<file path="config.mk">
export PLATFORM = ihp-sg13g2
export DESIGN_NAME = fetch_queue_unit
export DESIGN_NICKNAME = d
export VERILOG_FILES = /design/src/rtl/fetch_pkg.sv /design/src/rtl/fetch_fifo.sv /design/src/rtl/fetch_queue_unit.sv
export SDC_FILE = /design/constraint.sdc
export NUM_CORES = 1
export LEC_CHECK = 0
export BUFFER_PORTS_ARGS = -buffer_cell sg13g2_buf_2
export CAP_MARGIN = 40
export CORE_AREA = 30 30 375 378
export DETAILED_ROUTE_END_ITERATION = 8
export DIE_AREA = 0 0 405 408
export PLACE_DENSITY = 0.78
export REMOVE_ABC_BUFFERS = 1
export SYNTH_ARGS = -nofsm -noshare
export SYNTH_HDL_FRONTEND = slang
export SYNTH_SLANG_ARGS = --single-unit
export TNS_END_PERCENT = 100
</file>
<file path="constraint.sdc">
create_clock -name i_clk -period 2.15 [get_ports i_clk]
set_clock_uncertainty 0.05 [all_clocks]
set_input_delay 0.1075 -clock i_clk [delete_from_list [all_inputs] [get_ports i_clk]]
set_output_delay 0.1075 -clock i_clk [all_outputs]
set_load 0.03 [all_outputs]
</file>
<file path="src/rtl/fetch_pkg.sv">
// Shared types and widths for the fetch front end.
package fetch_pkg;

  localparam int unsigned FETCH_ADDR_W  = 64;
  localparam int unsigned FETCH_INSTR_W = 32;

  typedef enum logic {
    FETCH     = 1'b0,
    MISS_WAIT = 1'b1
  } fetch_state_t;

  // Queue entry layout, most significant field first; the top packs entries
  // in this same order at its own parameter widths.
  typedef struct packed {
    logic [FETCH_INSTR_W-1:0] instr;
    logic [FETCH_ADDR_W-1:0]  pc;
    logic                     pred_taken;
    logic [FETCH_ADDR_W-1:0]  pred_target;
  } fetch_entry_t;

  function automatic int unsigned fetch_entry_width(input int unsigned addr_w,
                                                    input int unsigned instr_w);
    return instr_w + 2 * addr_w + 1;
  endfunction

endpackage

</file>
<file path="src/rtl/fetch_fifo.sv">
// Circular fetch queue with synchronous flush and separate occupancy counter.
module fetch_fifo
  import fetch_pkg::*;
#(
  parameter int unsigned DATA_WIDTH = fetch_entry_width(FETCH_ADDR_W, FETCH_INSTR_W),
  parameter int unsigned DEPTH      = 4
) (
  input  logic                       clk_i,
  input  logic                       rst_ni,
  input  logic                       flush_i,
  input  logic                       enq_i,
  input  logic [DATA_WIDTH-1:0]      enq_data_i,
  input  logic                       deq_i,
  output logic [DATA_WIDTH-1:0]      deq_data_o,
  output logic                       valid_o,
  output logic                       full_o,
  output logic [$clog2(DEPTH):0]     count_o
);

  localparam int unsigned PTR_W = $clog2(DEPTH);
  localparam int unsigned CNT_W = PTR_W + 1;

  logic [DATA_WIDTH-1:0] mem_q [DEPTH];
  logic [PTR_W-1:0]      wr_ptr_q, wr_ptr_d;
  logic [PTR_W-1:0]      rd_ptr_q, rd_ptr_d;
  logic [CNT_W-1:0]      count_q,  count_d;

  assign deq_data_o = mem_q[rd_ptr_q];
  assign valid_o    = (count_q != '0);
  assign full_o     = (count_q == CNT_W'(DEPTH));
  assign count_o    = count_q;

  // Next pointer/occupancy; flush wins over any enq/deq in the same cycle.
  always_comb begin
    wr_ptr_d = wr_ptr_q;
    rd_ptr_d = rd_ptr_q;
    count_d  = count_q;
    if (flush_i) begin
      wr_ptr_d = '0;
      rd_ptr_d = '0;
      count_d  = '0;
    end else begin
      if (enq_i) wr_ptr_d = wr_ptr_q + 1'b1;
      if (deq_i) rd_ptr_d = rd_ptr_q + 1'b1;
      unique case ({enq_i, deq_i})
        2'b10:   count_d = count_q + 1'b1;
        2'b01:   count_d = count_q - 1'b1;
        default: count_d = count_q;
      endcase
    end
  end

  // Pointer and occupancy registers.
  always_ff @(posedge clk_i or negedge rst_ni) begin
    if (!rst_ni) begin
      wr_ptr_q <= '0;
      rd_ptr_q <= '0;
      count_q  <= '0;
    end else begin
      wr_ptr_q <= wr_ptr_d;
      rd_ptr_q <= rd_ptr_d;
      count_q  <= count_d;
    end
  end

  // Entry storage; contents are only meaningful where count marks them valid.
  always_ff @(posedge clk_i) begin
    if (enq_i && !flush_i) mem_q[wr_ptr_q] <= enq_data_i;
  end

endmodule

</file>
<file path="src/rtl/fetch_queue_unit.sv">
// Fetch front end: PC register, next-PC selection, I-miss FSM, fetch queue.
module fetch_queue_unit
  import fetch_pkg::*;
#(
  parameter int unsigned           ADDR_WIDTH  = FETCH_ADDR_W,
  parameter int unsigned           INSTR_WIDTH = FETCH_INSTR_W,
  parameter int unsigned           QUEUE_DEPTH = 4,
  parameter logic [ADDR_WIDTH-1:0] RESET_PC    = '0
) (
  input  logic                         i_clk,
  input  logic                         i_arst,
  input  logic                         i_redirect,
  input  logic [ADDR_WIDTH-1:0]        i_redirect_pc,
  input  logic                         i_bp_taken,
  input  logic [ADDR_WIDTH-1:0]        i_bp_target,
  input  logic                         i_icache_hit,
  input  logic [INSTR_WIDTH-1:0]       i_icache_instr,
  input  logic                         i_refill_done,
  input  logic                         i_deq_ready,
  output logic [ADDR_WIDTH-1:0]        o_fetch_pc,
  output logic                         o_miss_req,
  output logic [ADDR_WIDTH-1:0]        o_miss_addr,
  output logic                         o_deq_valid,
  output logic [INSTR_WIDTH-1:0]       o_deq_instr,
  output logic [ADDR_WIDTH-1:0]        o_deq_pc,
  output logic [ADDR_WIDTH-1:0]        o_deq_pc_plus4,
  output logic                         o_deq_pred_taken,
  output logic [ADDR_WIDTH-1:0]        o_deq_pred_target,
  output logic [$clog2(QUEUE_DEPTH):0] o_count
);

  localparam int unsigned ENTRY_W = fetch_entry_width(ADDR_WIDTH, INSTR_WIDTH);

  fetch_state_t          state_q, state_d;
  logic [ADDR_WIDTH-1:0] pc_q, pc_d;
  logic                  miss_req_q, miss_req_d;
  logic [ADDR_WIDTH-1:0] miss_addr_q, miss_addr_d;

  logic                  q_full;
  logic                  q_valid;
  logic                  enq;
  logic                  deq;
  logic [ADDR_WIDTH-1:0] pc_plus4;
  logic [ENTRY_W-1:0]    enq_entry;
  logic [ENTRY_W-1:0]    head_entry;

  assign pc_plus4  = pc_q + ADDR_WIDTH'(4);
  assign enq       = (state_q == FETCH) && i_icache_hit && !q_full && !i_redirect;
  assign deq       = q_valid && i_deq_ready && !i_redirect;
  assign enq_entry = {i_icache_instr, pc_q, i_bp_taken, i_bp_target};

  fetch_fifo #(
    .DATA_WIDTH (ENTRY_W),
    .DEPTH      (QUEUE_DEPTH)
  ) u_fifo (
    .clk_i      (i_clk),
    .rst_ni     (i_arst),
    .flush_i    (i_redirect),
    .enq_i      (enq),
    .enq_data_i (enq_entry),
    .deq_i      (deq),
    .deq_data_o (head_entry),
    .valid_o    (q_valid),
    .full_o     (q_full),
    .count_o    (o_count)
  );

  assign {o_deq_instr, o_deq_pc, o_deq_pred_taken, o_deq_pred_target} = head_entry;
  assign o_deq_pc_plus4 = o_deq_pc + ADDR_WIDTH'(4);
  assign o_deq_valid    = q_valid;
  assign o_fetch_pc     = pc_q;
  assign o_miss_req     = miss_req_q;
  assign o_miss_addr    = miss_addr_q;

  // Next PC and miss FSM; a redirect retargets the PC without aborting a refill.
  always_comb begin
    state_d     = state_q;
    pc_d        = pc_q;
    miss_req_d  = miss_req_q;
    miss_addr_d = miss_addr_q;
    if (i_redirect)  pc_d = i_redirect_pc;
    else if (enq)    pc_d = i_bp_taken ? i_bp_target : pc_plus4;
    unique case (state_q)
      FETCH: begin
        if (!i_redirect && !i_icache_hit && !q_full) begin
          state_d     = MISS_WAIT;
          miss_req_d  = 1'b1;
          miss_addr_d = pc_q;
        end
      end
      MISS_WAIT: begin
        if (i_refill_done) begin
          state_d    = FETCH;
          miss_req_d = 1'b0;
        end
      end
      default: begin
        state_d    = FETCH;
        miss_req_d = 1'b0;
      end
    endcase
  end

  // FSM, PC and registered miss outputs.
  always_ff @(posedge i_clk or negedge i_arst) begin
    if (!i_arst) begin
      state_q     <= FETCH;
      pc_q        <= RESET_PC;
      miss_req_q  <= 1'b0;
      miss_addr_q <= '0;
    end else begin
      state_q     <= state_d;
      pc_q        <= pc_d;
      miss_req_q  <= miss_req_d;
      miss_addr_q <= miss_addr_d;
    end
  end

endmodule

</file>
==> results of run 1 <==
power groups by stage:
stage	Clock (µW)	Combinational [µW]	Sequential, µW
after CTS	13200	9660	24900
final	13100	9740	24900
after floorplan	0	6650	25200
after detailed placement	0	9280	25000
after global placement	0	9150	25000
after global routing	13700	10400	25100
metrics by stage:
step	setup WS (ns)	hold WS [ns]	setup TNS, ns	total power [µW]
final	-0.271	0.0640	-7.69	47800
after CTS	-0.247	0.000713	-8.18	47700
after global placement	0.0372	0.204	0	34100
after floorplan	-7.41	0.110	-4551.31	31900
after global routing	-0.434	0.00359	-16.43	49100
after detailed placement	-0.0304	0.214	-0.105	34300
worst max-delay path, stage by stage, from the launching register on:
cell and delay (ns):
dfrbpq_2 0.20, buf_16 0.09, buf_16 0.09, buf_2 0.09, mux4_1 0.22, nand4_1 0.18
nor4_2 0.12, buf_2 0.13, nand3_1 0.14, buf_8 0.14, buf_16 0.08, nor3_2 0.11
xnor2_1 0.14, buf_2 0.16
worst max path at each step:
| stage | start | to | slack [ns] | depth (start not counted) |
|---|---|---|---|---|
| 2_1_floorplan | u_fifo.count_o[0] | u_fifo.mem_q[0][0] | -7.41 | 5 |
| 4_1_cts | u_fifo.rd_ptr_q[0] | o_deq_pc_plus4[58] | -0.25 | 11 |
| 5_1_grt | u_fifo.rd_ptr_q[0] | o_deq_pc_plus4[62] | -0.43 | 13 |
| 3_3_place_gp | u_fifo.rd_ptr_q[0] | o_deq_pc_plus4[59] | 0.04 | 12 |
| 6_report | u_fifo.rd_ptr_q[0] | o_deq_pc_plus4[62] | -0.27 | 13 |
| 3_5_place_dp | u_fifo.rd_ptr_q[0] | o_deq_pc_plus4[58] | -0.03 | 12 |
state kept, by name, indices dropped and copies added, names as in the netlist:
register and flops:
state_q 1, o_miss_req 1, u_fifo.rd_ptr_q 2, u_fifo.count_o 3, o_fetch_pc 64, o_miss_addr 64, u_fifo.wr_ptr_q 2, u_fifo.mem_q 644
kinds of logic after synthesis:
family          count (synthesis)  share of synthesized area (%)
xor+xnor                       66                           1.40
flops                         781                           55.9
simple gates                  459                           6.27
buf+inv                       444                           5.93
other cells                     1                         0.0106
compound gates                285                           4.20
mux                           817                           26.3
layer usage:
layer   track usage, %  up-vias  part of all wire [%]
Metal4           0.198        9                   3.1
Metal1               -    13500                     -
Metal3            19.7      701                    43
Metal2            31.2    12800                    53
Metal5         0.00816        -                 0.045
repair_timing:
item,in CTS,in global routing
hold buffers,142,1
gates resized for setup,68,41
setup endpoints to repair,76,72
pin swaps,38,38
endpoints found under the hold margin,429,1
setup buffers,47,23
final cells by class:
type,count,area (µm²),share of cell area [%]
clock buffer,130,5880,6.71
timing repair buffer,1202,12100,13.9
multi-input combinational,1627,26300,30.0
inverter,56,305,0.348
sequential,781,38300,43.7
tie,644,4670,5.34
placed cells by master (no fill, tap or decap), types with 14 or more instances in the layout:
cell type and count:
dfrbpq_1 779, mux2_1 656, tiehi 644, buf_2 583, buf_1 403, mux4_1 161
dlygate4sd3_1 143, buf_16 139, o21ai_1 135, nand2_1 129, nor2_1 61, a21oi_1 56
inv_1 56, nand4_1 49, a22oi_1 46, nand3_1 41, buf_4 39, xnor2_1 35
xor2_1 31, a21o_1 28, and2_1 28, buf_8 25, a221oi_1 20, and3_1 19
nor2_2 18, nor4_1 16, nor3_1 16, nor3_2 15, and4_1 14
==> impl_results.html, run 1 <==
<table>
<tr><th>Metric</th><th>Value</th></tr>
<tr><th colspan="2">Critical path</th></tr>
<tr><td>Crit start category</td><td>flop</td></tr>
<tr><td>Worst Path Arrival</td><td>2.26 ns</td></tr>
<tr><td>Number of cells on the worst reg-to-reg path</td><td>7</td></tr>
<tr><td>Maximum fanout along the worst path</td><td>8</td></tr>
<tr><td>Capture point of the worst reg-to-reg path</td><td>o_fetch_pc[61]</td></tr>
<tr><td>Reg2reg setup slack</td><td>0.10 ns</td></tr>
<tr><td>Critical path required time</td><td>1.99 ns</td></tr>
<tr><td>Category of the worst setup path capture point</td><td>output pin</td></tr>
<tr><td>Reg2reg start</td><td>o_fetch_pc[2]</td></tr>
<tr><td>Setup Crit Path Kind</td><td>reg -&gt; out</td></tr>
<tr><th colspan="2">Pwr</th></tr>
<tr><td>Internal power contribution</td><td>36900 µW</td></tr>
<tr><td>Reg power frac</td><td>52.1%</td></tr>
<tr><td>Net switching component of the power</td><td>10900 µW</td></tr>
<tr><td>Fraction of power consumed by the clock network</td><td>27.5%</td></tr>
<tr><td>Power density over the cells</td><td>546 mW/mm²</td></tr>
<tr><td>Worst IR drop on VDD</td><td>0.00937 V</td></tr>
<tr><td>Switching fraction of total power</td><td>22.9%</td></tr>
<tr><td>Part of the power in combinational logic</td><td>20.4%</td></tr>
<tr><td>Leakage power figure</td><td>2.76 µW</td></tr>
<tr><th colspan="2">Logic synthesis</th></tr>
<tr><td>Mapped Cells</td><td>2853</td></tr>
<tr><td>Post-synthesis cell type with the largest combined area</td><td>dfrbpq_1</td></tr>
<tr><td>FF+latch count, synth</td><td>781</td></tr>
<tr><td>Post-Synthesis Cell Area</td><td>0.0685 mm²</td></tr>
<tr><td>Dominant synthesized flop cell</td><td>dfrbpq_1</td></tr>
<tr><td>YS warnings</td><td>1</td></tr>
<tr><td>Commonest cells post-synth</td><td>781 x dfrbpq_1, 656 x mux2_1, 211 x buf_1</td></tr>
<tr><td>Most frequent cell after synthesis</td><td>dfrbpq_1</td></tr>
<tr><td>Top area cells in the synthesized netlist</td><td>dfrbpq_1 56%, mux2_1 17%, mux4_1 9.0%</td></tr>
<tr><td>Post-synth cell types</td><td>35</td></tr>
<tr><td>Average size of a mapped cell</td><td>24.0 µm²</td></tr>
<tr><td>Synth top area share</td><td>55.9%</td></tr>
<tr><td>Share of the yosys chip area belonging to registers</td><td>55.9%</td></tr>
<tr><th colspan="2">Drt</th></tr>
<tr><td>Total wire length after detailed routing</td><td>164000 µm</td></tr>
<tr><td>Detailed-routing wirelength on Metal2</td><td>87700 µm</td></tr>
<tr><td>Average wire per cell in the routed design</td><td>37.0 µm</td></tr>
<tr><td>Post-detailed-route count of antenna-violating nets</td><td>0</td></tr>
<tr><td>Count of routing violations after the opening detailed-route iteration</td><td>1702</td></tr>
<tr><td>Detailed-routed wire length on Metal3</td><td>71400 µm</td></tr>
<tr><td>Overall via count from detail_route</td><td>27000</td></tr>
<tr><td>Residual DRC count</td><td>0</td></tr>
<tr><td>DRT Pass-1 Iters</td><td>7</td></tr>
<tr><td>Routed length on Metal4</td><td>5130 µm</td></tr>
<tr><td>Per-cell via count in the routed design</td><td>6.08</td></tr>
<tr><th colspan="2">Place</th></tr>
<tr><td>Final weighted congestion in routability-driven placement</td><td>0.581</td></tr>
<tr><td>Number of port buffers</td><td>524</td></tr>
<tr><td>Cell count after placement</td><td>4101</td></tr>
<tr><td>Post-placement cell area</td><td>0.0781 mm²</td></tr>
<tr><td>Dpl hpwl</td><td>126000 µm</td></tr>
<tr><th colspan="2">Timing</th></tr>
<tr><td>Number of max-fanout violations in the final report</td><td>1</td></tr>
<tr><td>Final Hold Vio Count</td><td>0</td></tr>
<tr><td>Worst Setup Slack, final</td><td>-0.271 ns</td></tr>
<tr><td>Least-Margin Pin Slew</td><td>0.483 ns</td></tr>
<tr><td>Number of slew-limit violations in the final report</td><td>0</td></tr>
<tr><td>Final period utilization</td><td>113%</td></tr>
<tr><td>Slew HR</td><td>80.8%</td></tr>
<tr><td>Post-layout minimum cycle time</td><td>2.42 ns</td></tr>
<tr><td>Final setup vio count</td><td>47</td></tr>
<tr><td>Max Clk Rate</td><td>0.413 GHz</td></tr>
<tr><td>RSZ-0062 raised after global routing</td><td>yes</td></tr>
<tr><th colspan="2">Clocking</th></tr>
<tr><td>TritonCTS clock tree</td><td>built</td></tr>
<tr><td>Number of levels the H-tree was split into</td><td>4</td></tr>
<tr><td>Buffer depth of the longest clock path</td><td>3</td></tr>
<tr><td>Number of buffers created by CTS</td><td>115</td></tr>
<tr><td>Root buf cell</td><td>buf_16</td></tr>
<tr><td>Worst-path clk slew</td><td>0.03 ns</td></tr>
<tr><td>Clock net sink count</td><td>781</td></tr>
<tr><td>Worst skew pair latency</td><td>0.36 ns</td></tr>
<tr><th colspan="2">Hold path</th></tr>
<tr><td>HP Start</td><td>i_redirect_pc[41]</td></tr>
<tr><td>Kind of path behind the tightest hold check</td><td>in -&gt; reg</td></tr>
<tr><td>Worst Hold Endpoint</td><td>o_fetch_pc[41]</td></tr>
<tr><td>Hold Crit Depth</td><td>4</td></tr>
<tr><th colspan="2">Finish</th></tr>
<tr><td>Total non-filler cell area in the finished layout</td><td>0.0875 mm²</td></tr>
<tr><td>Fraction of final layout cells sized beyond drive strength 1</td><td>18.8%</td></tr>
<tr><td>Post-layout instance count excluding filler cells</td><td>4440</td></tr>
<tr><td>Core Util, Final</td><td>73.0%</td></tr>
<tr><td>Total inserted antenna cells</td><td>0</td></tr>
<tr><td>Net count reported at finish</td><td>4594</td></tr>
<tr><td>Final-layout fill cell count</td><td>4685</td></tr>
<tr><td>Area growth, synth to finish</td><td>27.8%</td></tr>
<tr><th colspan="2">Outcome</th></tr>
<tr><td>Status</td><td>complete, but fails checks</td></tr>
<tr><td>Violated checks</td><td>max-fanout violations, negative setup slack</td></tr>
<tr><th colspan="2">Global route</th></tr>
<tr><td>Global-route wire length before repair</td><td>235000 µm</td></tr>
<tr><td>Maximum number of pins on one net before global-route repair</td><td>17</td></tr>
<tr><td>GRT Residual Overflow</td><td>0</td></tr>
<tr><td>Vias in the first global route</td><td>28200</td></tr>
<tr><td>Initial antenna violation count</td><td>1</td></tr>
<tr><td>All-Layer GR Usage</td><td>12.5%</td></tr>
<tr><th colspan="2">Floorplan</th></tr>
<tr><td>Tap Cells</td><td>0</td></tr>
<tr><td>Number of core rows</td><td>92</td></tr>
<tr><td>Width of the die</td><td>405 µm</td></tr>
<tr><td>Die height</td><td>408 µm</td></tr>
<tr><td>DIE AREA</td><td>0.165 mm²</td></tr>
<tr><td>Num ports</td><td>525</td></tr>
<tr><td>Effective utilization at floorplan</td><td>57.2%</td></tr>
<tr><td>Area of the core</td><td>0.120 mm²</td></tr>
<tr><th colspan="2">Flow run</th></tr>
<tr><td>Count of max-cap constraint violations</td><td>0</td></tr>
</table>
Note: power is estimated with default switching activity, not from simulation.
==> run 2: changes to the inputs <==
--- a/config.mk
+++ b/config.mk
@@ -15,4 +15,4 @@
 export SYNTH_ARGS = -nofsm -noshare
 export SYNTH_HDL_FRONTEND = slang
 export SYNTH_SLANG_ARGS = --single-unit
-export TNS_END_PERCENT = 100
+export TNS_END_PERCENT = 20
==> impl_results.html, run 2 (synthesis gave the netlist of run 1 again) <==
<table>
<tr><th>Metric</th><th>Value</th></tr>
<tr><th colspan="2">Outcome</th></tr>
<tr><td>Status</td><td>complete, but fails checks</td></tr>
<tr><td>Violated checks</td><td>max-fanout violations, negative setup slack</td></tr>
<tr><th colspan="2">Timing</th></tr>
<tr><td>RSZ-0062 raised after global routing</td><td>yes</td></tr>
<tr><td>Least-Margin Pin Slew</td><td>0.486 ns (+0.00354 ns)</td></tr>
<tr><td>Number of slew-limit violations in the final report</td><td>0 (unchanged)</td></tr>
<tr><td>Worst Setup Slack, final</td><td>-0.242 ns (+0.0284 ns)</td></tr>
<tr><td>Post-layout minimum cycle time</td><td>2.39 ns (-0.0284 ns)</td></tr>
<tr><td>Slew HR</td><td>80.6% (-0.14 points)</td></tr>
<tr><td>Final period utilization</td><td>111% (-1.3 points)</td></tr>
<tr><td>Final Hold Vio Count</td><td>0 (unchanged)</td></tr>
<tr><td>Number of max-fanout violations in the final report</td><td>1 (unchanged)</td></tr>
<tr><td>Max Clk Rate</td><td>0.418 GHz (+1.2%)</td></tr>
<tr><td>Final setup vio count</td><td>48 (+2.1%)</td></tr>
<tr><td>Total negative slack for setup checks</td><td>-7.25 ns (+0.439 ns)</td></tr>
<tr><th colspan="2">Finish</th></tr>
<tr><td>Net count reported at finish</td><td>4579 (-0.33%)</td></tr>
<tr><td>Most common cell after layout, fill and taps aside</td><td>dfrbpq_1</td></tr>
<tr><td>Most flops, register</td><td>u_fifo.mem_q</td></tr>
<tr><td>Post-layout instance count excluding filler cells</td><td>4425 (-0.34%)</td></tr>
<tr><td>Fraction of final layout cells sized beyond drive strength 1</td><td>18.5% (-0.30 points)</td></tr>
<tr><td>Total inserted antenna cells</td><td>0 (unchanged)</td></tr>
<tr><td>Area growth, synth to finish</td><td>27.5%</td></tr>
<tr><td>Leading cell types in the layout, fill and taps excluded</td><td>779 x dfrbpq_1, 656 x mux2_1, 644 x tiehi</td></tr>
<tr><td>Flip-flop count of the largest register, all copies and words added</td><td>644 (unchanged)</td></tr>
<tr><th colspan="2">Pwr</th></tr>
<tr><td>Power density over the cells</td><td>547 mW/mm² (+0.20%)</td></tr>
<tr><td>Power after layout</td><td>47800 µW (about the same)</td></tr>
<tr><td>Leakage power figure</td><td>2.77 µW (+0.34%)</td></tr>
<tr><td>Worst IR drop on VDD</td><td>0.00880 V (-6.1%)</td></tr>
<tr><th colspan="2">Floorplan</th></tr>
<tr><td>Number of core rows</td><td>92 (unchanged)</td></tr>
<tr><td>Num ports</td><td>525 (unchanged)</td></tr>
<tr><td>DIE AREA</td><td>0.165 mm² (unchanged)</td></tr>
<tr><td>Die height</td><td>408 µm (unchanged)</td></tr>
<tr><td>Area of the core</td><td>0.120 mm² (unchanged)</td></tr>
<tr><td>Width of the die</td><td>405 µm (unchanged)</td></tr>
<tr><td>Tap Cells</td><td>0 (unchanged)</td></tr>
<tr><td>Effective utilization at floorplan</td><td>57.2% (unchanged)</td></tr>
<tr><th colspan="2">Critical path</th></tr>
<tr><td>Crit start category</td><td>flop</td></tr>
<tr><td>Category of the worst setup path capture point</td><td>output pin</td></tr>
<tr><td>Setup Crit Path Kind</td><td>reg -&gt; out</td></tr>
<tr><td>Worst Path Arrival</td><td>2.23 ns (-0.03 ns)</td></tr>
<tr><td>Maximum fanout along the worst path</td><td>8 (unchanged)</td></tr>
<tr><td>Critical path required time</td><td>1.99 ns (about the same)</td></tr>
<tr><th colspan="2">Flow run</th></tr>
<tr><td>Count of max-cap constraint violations</td><td>0 (unchanged)</td></tr>
<tr><th colspan="2">Drt</th></tr>
<tr><td>Post-detailed-route count of antenna-violating nets</td><td>0 (unchanged)</td></tr>
<tr><td>Average wire per cell in the routed design</td><td>37.0 µm (about the same)</td></tr>
<tr><td>Count of routing violations after the opening detailed-route iteration</td><td>1812 (+6.5%)</td></tr>
<tr><td>Total wire length after detailed routing</td><td>164000 µm (-0.42%)</td></tr>
<tr><td>Overall via count from detail_route</td><td>27000 (-0.011%)</td></tr>
<tr><td>Per-cell via count in the routed design</td><td>6.10 (+0.33%)</td></tr>
<tr><td>DRT Pass-1 Iters</td><td>5 (-2)</td></tr>
<tr><td>Residual DRC count</td><td>0 (unchanged)</td></tr>
<tr><th colspan="2">Clocking</th></tr>
<tr><td>Worst-path clk slew</td><td>0.03 ns (about the same)</td></tr>
<tr><td>Buffer depth of the longest clock path</td><td>3 (unchanged)</td></tr>
<tr><td>Worst skew pair latency</td><td>0.36 ns (about the same)</td></tr>
<tr><td>Root buf cell</td><td>buf_16</td></tr>
<tr><td>TritonCTS clock tree</td><td>built</td></tr>
<tr><td>Clock net sink count</td><td>781 (unchanged)</td></tr>
<tr><td>Number of buffers created by CTS</td><td>115 (unchanged)</td></tr>
<tr><td>Number of levels the H-tree was split into</td><td>4 (unchanged)</td></tr>
<tr><th colspan="2">Global route</th></tr>
<tr><td>Vias in the first global route</td><td>28200 (-0.11%)</td></tr>
<tr><td>GRT Residual Overflow</td><td>0 (unchanged)</td></tr>
<tr><td>Routing usage on Metal3</td><td>19.7% (about the same)</td></tr>
<tr><td>Global-route wire length before repair</td><td>235000 µm (-0.22%)</td></tr>
<tr><td>Global routing usage on Metal4</td><td>0.198% (unchanged)</td></tr>
<tr><td>Metal2 Resource Use GR</td><td>31.0% (-0.13 points)</td></tr>
<tr><td>Most crowded layer after global routing</td><td>Metal2</td></tr>
<tr><td>All-Layer GR Usage</td><td>12.4% (-0.032 points)</td></tr>
<tr><td>Initial antenna violation count</td><td>1 (unchanged)</td></tr>
<tr><td>Maximum number of pins on one net before global-route repair</td><td>17 (unchanged)</td></tr>
<tr><th colspan="2">Place</th></tr>
<tr><td>Cell count after placement</td><td>4101 (unchanged)</td></tr>
<tr><td>Dpl hpwl</td><td>126000 µm (unchanged)</td></tr>
<tr><td>Number of port buffers</td><td>524 (unchanged)</td></tr>
<tr><td>Final weighted congestion in routability-driven placement</td><td>0.581 (unchanged)</td></tr>
<tr><th colspan="2">Hold path</th></tr>
<tr><td>Kind of path behind the tightest hold check</td><td>in -&gt; reg</td></tr>
</table>
[run 2: cell count changes in the layout (fill, tap and decap cells not counted), sizes merged]
cell / before / now
buf: 1189 / 1174
[run 2: worst paths after layout]
check | cells after the start | startpoint | end | slack [ns]
max | 13 | u_fifo.rd_ptr_q[0] | o_deq_pc_plus4[56] | -0.24
min | 5 | i_redirect_pc[38] | o_fetch_pc[38] | 0.06
max reg2reg | 7 | o_fetch_pc[2] | o_fetch_pc[61] | 0.11
min reg2reg | 2 | u_fifo.mem_q[3][128] | u_fifo.mem_q[3][128] | 0.23
max in group asynchronous | 3 | i_arst | o_fetch_pc[13] | 1.31
min in group asynchronous | 2 | i_arst | o_miss_addr[17] | 0.17
[run 2: per-stage QoR]
step	utilization [%]	hold WS [ns]	area, µm²	worst slack, ns
floorplan	-	0.110	69400	-7.41
global placement	65.2	0.204	78100	0.0372
detailed placement	65.2	0.214	78100	-0.0304
CTS	72.6	0.000713	87000	-0.264
global route	72.9	0.00359	87300	-0.431
finish	72.9	0.0624	87300	-0.242
[run 2: layout make-up]
type,instances,area [µm²]
clock buffers,130,5880
inverters,56,305
flip-flops and latches,781,38300
repair buffers,1187,12000
fillers,4697,32500
multi-input cells,1627,26200
tie cells,644,4670
[run 2: what timing repair did]
item,CTS,global route
hold buffers,142,1
pin swaps,30,26
setup endpoints to repair,76,73
resized for setup,53,37
setup buffers,37,16
endpoints found under the hold margin,429,1
[run 2: per-layer routing]
| layer | share of wire, % | wire [µm] |
|---|---|---|
| Metal3 | 44 | 71200 |
| Metal2 | 53 | 87200 |
| Metal5 | 0.081 | 132 |
| Metal4 | 3.1 | 5030 |
[run 2: report_power, final]
part / switching, µW / internal (µW)
combinational: 5290 / 4440
clock: 4400 / 8730
sequential: 1230 / 23700
[run 2: worst max-delay path, cell delays in order, from the launching register on]
cell      delay [ns]
dfrbpq_2        0.20
buf_16          0.09
buf_16          0.09
buf_8           0.07
mux4_1          0.20
nand4_1         0.11
buf_4           0.12
nor4_2          0.18
buf_8           0.13
buf_2           0.09
nand2_2         0.11
nor4_2          0.16
xor2_1          0.17
buf_2           0.15
==> run 3: changes to the inputs <==
--- a/config.mk
+++ b/config.mk
@@ -7,12 +7,13 @@
 export LEC_CHECK = 0
 export BUFFER_PORTS_ARGS = -buffer_cell sg13g2_buf_2
 export CAP_MARGIN = 40
-export CORE_AREA = 30 30 375 378
+export CORE_AREA = 30 30 369 372
+export CTS_BUF_LIST = sg13g2_buf_2
 export DETAILED_ROUTE_END_ITERATION = 8
-export DIE_AREA = 0 0 405 408
-export PLACE_DENSITY = 0.78
+export DIE_AREA = 0 0 399 402
+export PLACE_DENSITY = 0.81
 export REMOVE_ABC_BUFFERS = 1
 export SYNTH_ARGS = -nofsm -noshare
 export SYNTH_HDL_FRONTEND = slang
 export SYNTH_SLANG_ARGS = --single-unit
-export TNS_END_PERCENT = 20
+export TNS_END_PERCENT = 10
==> constraint.sdc (replaced) <==
create_clock -name i_clk -period 2.99 [get_ports i_clk]
set_clock_uncertainty 0.05 [all_clocks]
set_input_delay 0.1495 -clock i_clk [delete_from_list [all_inputs] [get_ports i_clk]]
set_output_delay 0.1495 -clock i_clk [all_outputs]
set_load 0.03 [all_outputs]
==> impl_results.html, run 3 (synthesis gave the netlist of run 1 again) <==
<table>
<tr><th>Metric</th><th>Value</th></tr>
<tr><th colspan="2">Outcome</th></tr>
<tr><td>Status</td><td>complete, but fails checks</td></tr>
<tr><td>Violated checks</td><td>max-fanout violations, negative setup slack</td></tr>
<tr><th colspan="2">Critical path</th></tr>
<tr><td>Worst Path Arrival</td><td>2.90 ns (+0.67 ns)</td></tr>
<tr><td>Crit start category</td><td>flop</td></tr>
<tr><td>Category of the worst setup path capture point</td><td>output pin</td></tr>
<tr><td>Number of cells on the worst reg-to-reg path</td><td>11 (+4)</td></tr>
<tr><td>Maximum fanout along the worst path</td><td>8 (unchanged)</td></tr>
<tr><td>Setup Crit Path Kind</td><td>reg -&gt; out</td></tr>
<tr><td>Critical path required time</td><td>2.79 ns (+0.80 ns)</td></tr>
<tr><th colspan="2">Drt</th></tr>
<tr><td>DRT Pass-1 Iters</td><td>5 (unchanged)</td></tr>
<tr><td>Average wire per cell in the routed design</td><td>35.6 µm (-3.7%)</td></tr>
<tr><td>Post-detailed-route count of antenna-violating nets</td><td>0 (unchanged)</td></tr>
<tr><td>Per-cell via count in the routed design</td><td>5.97 (-2.2%)</td></tr>
<tr><td>Count of routing violations after the opening detailed-route iteration</td><td>1736 (-4.2%)</td></tr>
<tr><td>Total wire length after detailed routing</td><td>170000 µm (+3.9%)</td></tr>
<tr><td>Overall via count from detail_route</td><td>28500 (+5.6%)</td></tr>
<tr><td>Detailed-routed wire length on Metal3</td><td>73400 µm (+3.2%)</td></tr>
<tr><td>Routed length on Metal4</td><td>6920 µm (+38%)</td></tr>
<tr><td>Residual DRC count</td><td>0 (unchanged)</td></tr>
<tr><td>Detailed-routing wirelength on Metal2</td><td>89500 µm (+2.6%)</td></tr>
<tr><th colspan="2">Pwr</th></tr>
<tr><td>Net switching component of the power</td><td>7490 µW (-31%)</td></tr>
<tr><td>Leakage power figure</td><td>2.44 µW (-12%)</td></tr>
<tr><td>Worst IR drop on VDD</td><td>0.00527 V (-40%)</td></tr>
<tr><td>Switching fraction of total power</td><td>25.5% (+2.6 points)</td></tr>
<tr><td>Power after layout</td><td>29400 µW (-39%)</td></tr>
<tr><td>Fraction of power consumed by the clock network</td><td>15.0% (-13 points)</td></tr>
<tr><td>Reg power frac</td><td>60.6% (+8.4 points)</td></tr>
<tr><td>Power density over the cells</td><td>338 mW/mm² (-38%)</td></tr>
<tr><td>Internal power contribution</td><td>21900 µW (-41%)</td></tr>
<tr><td>Part of the power in combinational logic</td><td>24.4% (+4.0 points)</td></tr>
<tr><th colspan="2">Timing</th></tr>
<tr><td>Worst Setup Slack, final</td><td>-0.112 ns (+0.130 ns)</td></tr>
<tr><td>Least-Margin Pin Slew</td><td>0.705 ns (+0.219 ns)</td></tr>
<tr><td>Post-layout minimum cycle time</td><td>3.10 ns</td></tr>
<tr><td>Final setup vio count</td><td>15 (-69%)</td></tr>
<tr><td>Number of slew-limit violations in the final report</td><td>0 (unchanged)</td></tr>
<tr><td>Max Clk Rate</td><td>0.322 GHz</td></tr>
<tr><td>Final Hold Vio Count</td><td>0 (unchanged)</td></tr>
<tr><td>Final hold slack</td><td>0.139 ns (+0.0769 ns)</td></tr>
<tr><td>Slew HR</td><td>71.9% (-8.7 points)</td></tr>
<tr><td>RSZ-0062 raised after global routing</td><td>yes</td></tr>
<tr><td>Number of max-fanout violations in the final report</td><td>1 (unchanged)</td></tr>
<tr><td>Final period utilization</td><td>104%</td></tr>
<tr><th colspan="2">Global route</th></tr>
<tr><td>Initial antenna violation count</td><td>0 (-1)</td></tr>
<tr><td>All-Layer GR Usage</td><td>13.2% (+0.74 points)</td></tr>
<tr><td>Global-route wire length before repair</td><td>241000 µm (+2.7%)</td></tr>
<tr><td>Vias in the first global route</td><td>29500 (+4.5%)</td></tr>
<tr><td>Maximum number of pins on one net before global-route repair</td><td>17 (unchanged)</td></tr>
<tr><td>GRT Residual Overflow</td><td>0 (unchanged)</td></tr>
<tr><th colspan="2">Clocking</th></tr>
<tr><td>Worst-path clk slew</td><td>0.05 ns (+0.02 ns)</td></tr>
<tr><td>Clock net sink count</td><td>781 (unchanged)</td></tr>
<tr><td>TritonCTS clock tree</td><td>built</td></tr>
<tr><td>Worst skew pair latency</td><td>0.74 ns (+0.38 ns)</td></tr>
<tr><td>Number of levels the H-tree was split into</td><td>5 (+1)</td></tr>
<tr><td>Root buf cell</td><td>buf_2</td></tr>
<tr><td>Number of buffers created by CTS</td><td>230 (+100%)</td></tr>
<tr><td>Buffer depth of the longest clock path</td><td>4 (+1)</td></tr>
<tr><th colspan="2">Place</th></tr>
<tr><td>Post-placement cell area</td><td>0.0771 mm² (-1.3%)</td></tr>
<tr><td>Dpl hpwl</td><td>125000 µm (-0.99%)</td></tr>
<tr><td>Number of port buffers</td><td>524 (unchanged)</td></tr>
<tr><td>Final weighted congestion in routability-driven placement</td><td>0.577 (-0.79%)</td></tr>
<tr><th colspan="2">Finish</th></tr>
<tr><td>Flip-flop count of the largest register, all copies and words added</td><td>644 (unchanged)</td></tr>
<tr><td>Most common cell after layout, fill and taps aside</td><td>buf_2</td></tr>
<tr><td>Fraction of final layout cells sized beyond drive strength 1</td><td>18.7% (+0.15 points)</td></tr>
<tr><td>Leading cell types in the layout, fill and taps excluded</td><td>801 x buf_2, 779 x dfrbpq_1, 656 x mux2_1</td></tr>
<tr><td>Area growth, synth to finish</td><td>26.9%</td></tr>
<tr><td>Most flops, register</td><td>u_fifo.mem_q</td></tr>
<tr><td>Final-layout fill cell count</td><td>4410 (-6.1%)</td></tr>
<tr><td>Total non-filler cell area in the finished layout</td><td>0.0869 mm² (-0.47%)</td></tr>
<tr><td>Net count reported at finish</td><td>4840 (+5.7%)</td></tr>
<tr><th colspan="2">Floorplan</th></tr>
<tr><td>DIE AREA</td><td>0.160 mm² (-2.9%)</td></tr>
<tr><td>Number of core rows</td><td>90 (-2.2%)</td></tr>
<tr><td>Width of the die</td><td>399 µm (-1.5%)</td></tr>
<tr><td>Area of the core</td><td>0.115 mm² (-3.9%)</td></tr>
<tr><td>Num ports</td><td>525 (unchanged)</td></tr>
<tr><td>Effective utilization at floorplan</td><td>59.5% (+2.3 points)</td></tr>
<tr><td>Tap Cells</td><td>0 (unchanged)</td></tr>
<tr><td>Die height</td><td>402 µm (-1.5%)</td></tr>
<tr><th colspan="2">Flow run</th></tr>
<tr><td>Count of max-cap constraint violations</td><td>0 (unchanged)</td></tr>
<tr><th colspan="2">Hold path</th></tr>
<tr><td>Hold Crit Depth</td><td>6 (+1)</td></tr>
<tr><td>Kind of path behind the tightest hold check</td><td>in -&gt; reg</td></tr>
</table>
==> run 3: changes by cell type in the layout (fill, tap and decap cells not counted), moves of 2 or more <==
cell	previous run	this run
buf_1	395	353
buf_16	140	5
buf_2	584	801
buf_4	34	26
buf_8	21	19
dlygate4sd3_1	143	370
inv_1	56	143
inv_2	0	7
nor2_1	66	73
nor2_2	13	6
==> run 3: final cells by class <==
type	count	area (µm²)	share of cell area, %
Antenna cell	1	5.44	0.00626
Sequential cell	781	38300	44.0
Tie cell	644	4670	5.38
Clock inverter	94	523	0.601
Timing Repair Buffer	1333	14700	17.0
Clock buffer	241	2190	2.52
Inverter	56	307	0.353
Multi-Input combinational cell	1627	26200	30.2
==> run 3: power by group through the flow <==
| stage | clock network (µW) | registers [µW] | logic [µW] |
|---|---|---|---|
| floorplan | 0 | 18100 | 4780 |
| global placement | 0 | 18000 | 6490 |
| detailed placement | 0 | 18000 | 6570 |
| CTS | 4280 | 17800 | 7000 |
| global route | 4800 | 17900 | 7590 |
| finish | 4400 | 17800 | 7170 |
==> run 3: per-layer routing <==
metal   vias to the layer above  GRT usage, %  part of all wire, %
Metal5                        -             0                0.064
Metal3                      845          21.0                   43
Metal1                    14100             -                    -
Metal4                       16         0.399                  4.1
Metal2                    13600          32.5                   53
==> run 3: path summary, 6_finish.rpt <==
path	startpoint	endpoint	slack, ns
hold / removal	i_redirect_pc[17]	o_fetch_pc[17]	0.14
max in group asynchronous	i_arst	u_fifo.count_o[2]	1.87
hold reg to reg	u_fifo.mem_q[3][89]	u_fifo.mem_q[3][89]	0.24
setup reg to reg	o_fetch_pc[15]	o_fetch_pc[44]	0.25
setup / recovery	u_fifo.rd_ptr_q[0]	o_deq_pc_plus4[63]	-0.11
min in group asynchronous	i_arst	o_fetch_pc[2]	0.21
==> run 3: critical path: stages, from the launching register on <==
cell and delay [ns]:
dfrbpq_2 0.26, buf_16 0.11, buf_16 0.07, buf_8 0.07, mux4_1 0.23, nand4_1 0.15
nor4_2 0.16, buf_4 0.16, nand3_1 0.23, buf_4 0.16, buf_8 0.09, nor4_2 0.14
xor2_1 0.16, buf_2 0.15
==> run 3: stage by stage <==
| step | std cells | TNS (ns) | utilization [%] | setup WS, ns |
|---|---|---|---|---|
| final | 4777 | -0.476 | 75.5 | -0.112 |
| after global routing | 4776 | -11.02 | 75.5 | -0.375 |
| after CTS | 4716 | -1.22 | 74.6 | -0.0988 |
| after detailed placement | 4001 | 0 | 67.0 | 0.0239 |
| after global placement | 4001 | 0 | 67.0 | 0.0567 |
| after floorplan | 3108 | -3763.87 | - | -6.57 |
==> run 3: timing repair <==
item | CTS | global route
setup buffers | 49 | 22
gates resized for setup | 42 | 43
hold buffers | 331 | 39
pin swaps | 17 | 23
hold endpoints to repair | 502 | 23
cloned | 0 | 0
setup endpoints to repair | 50 | 58
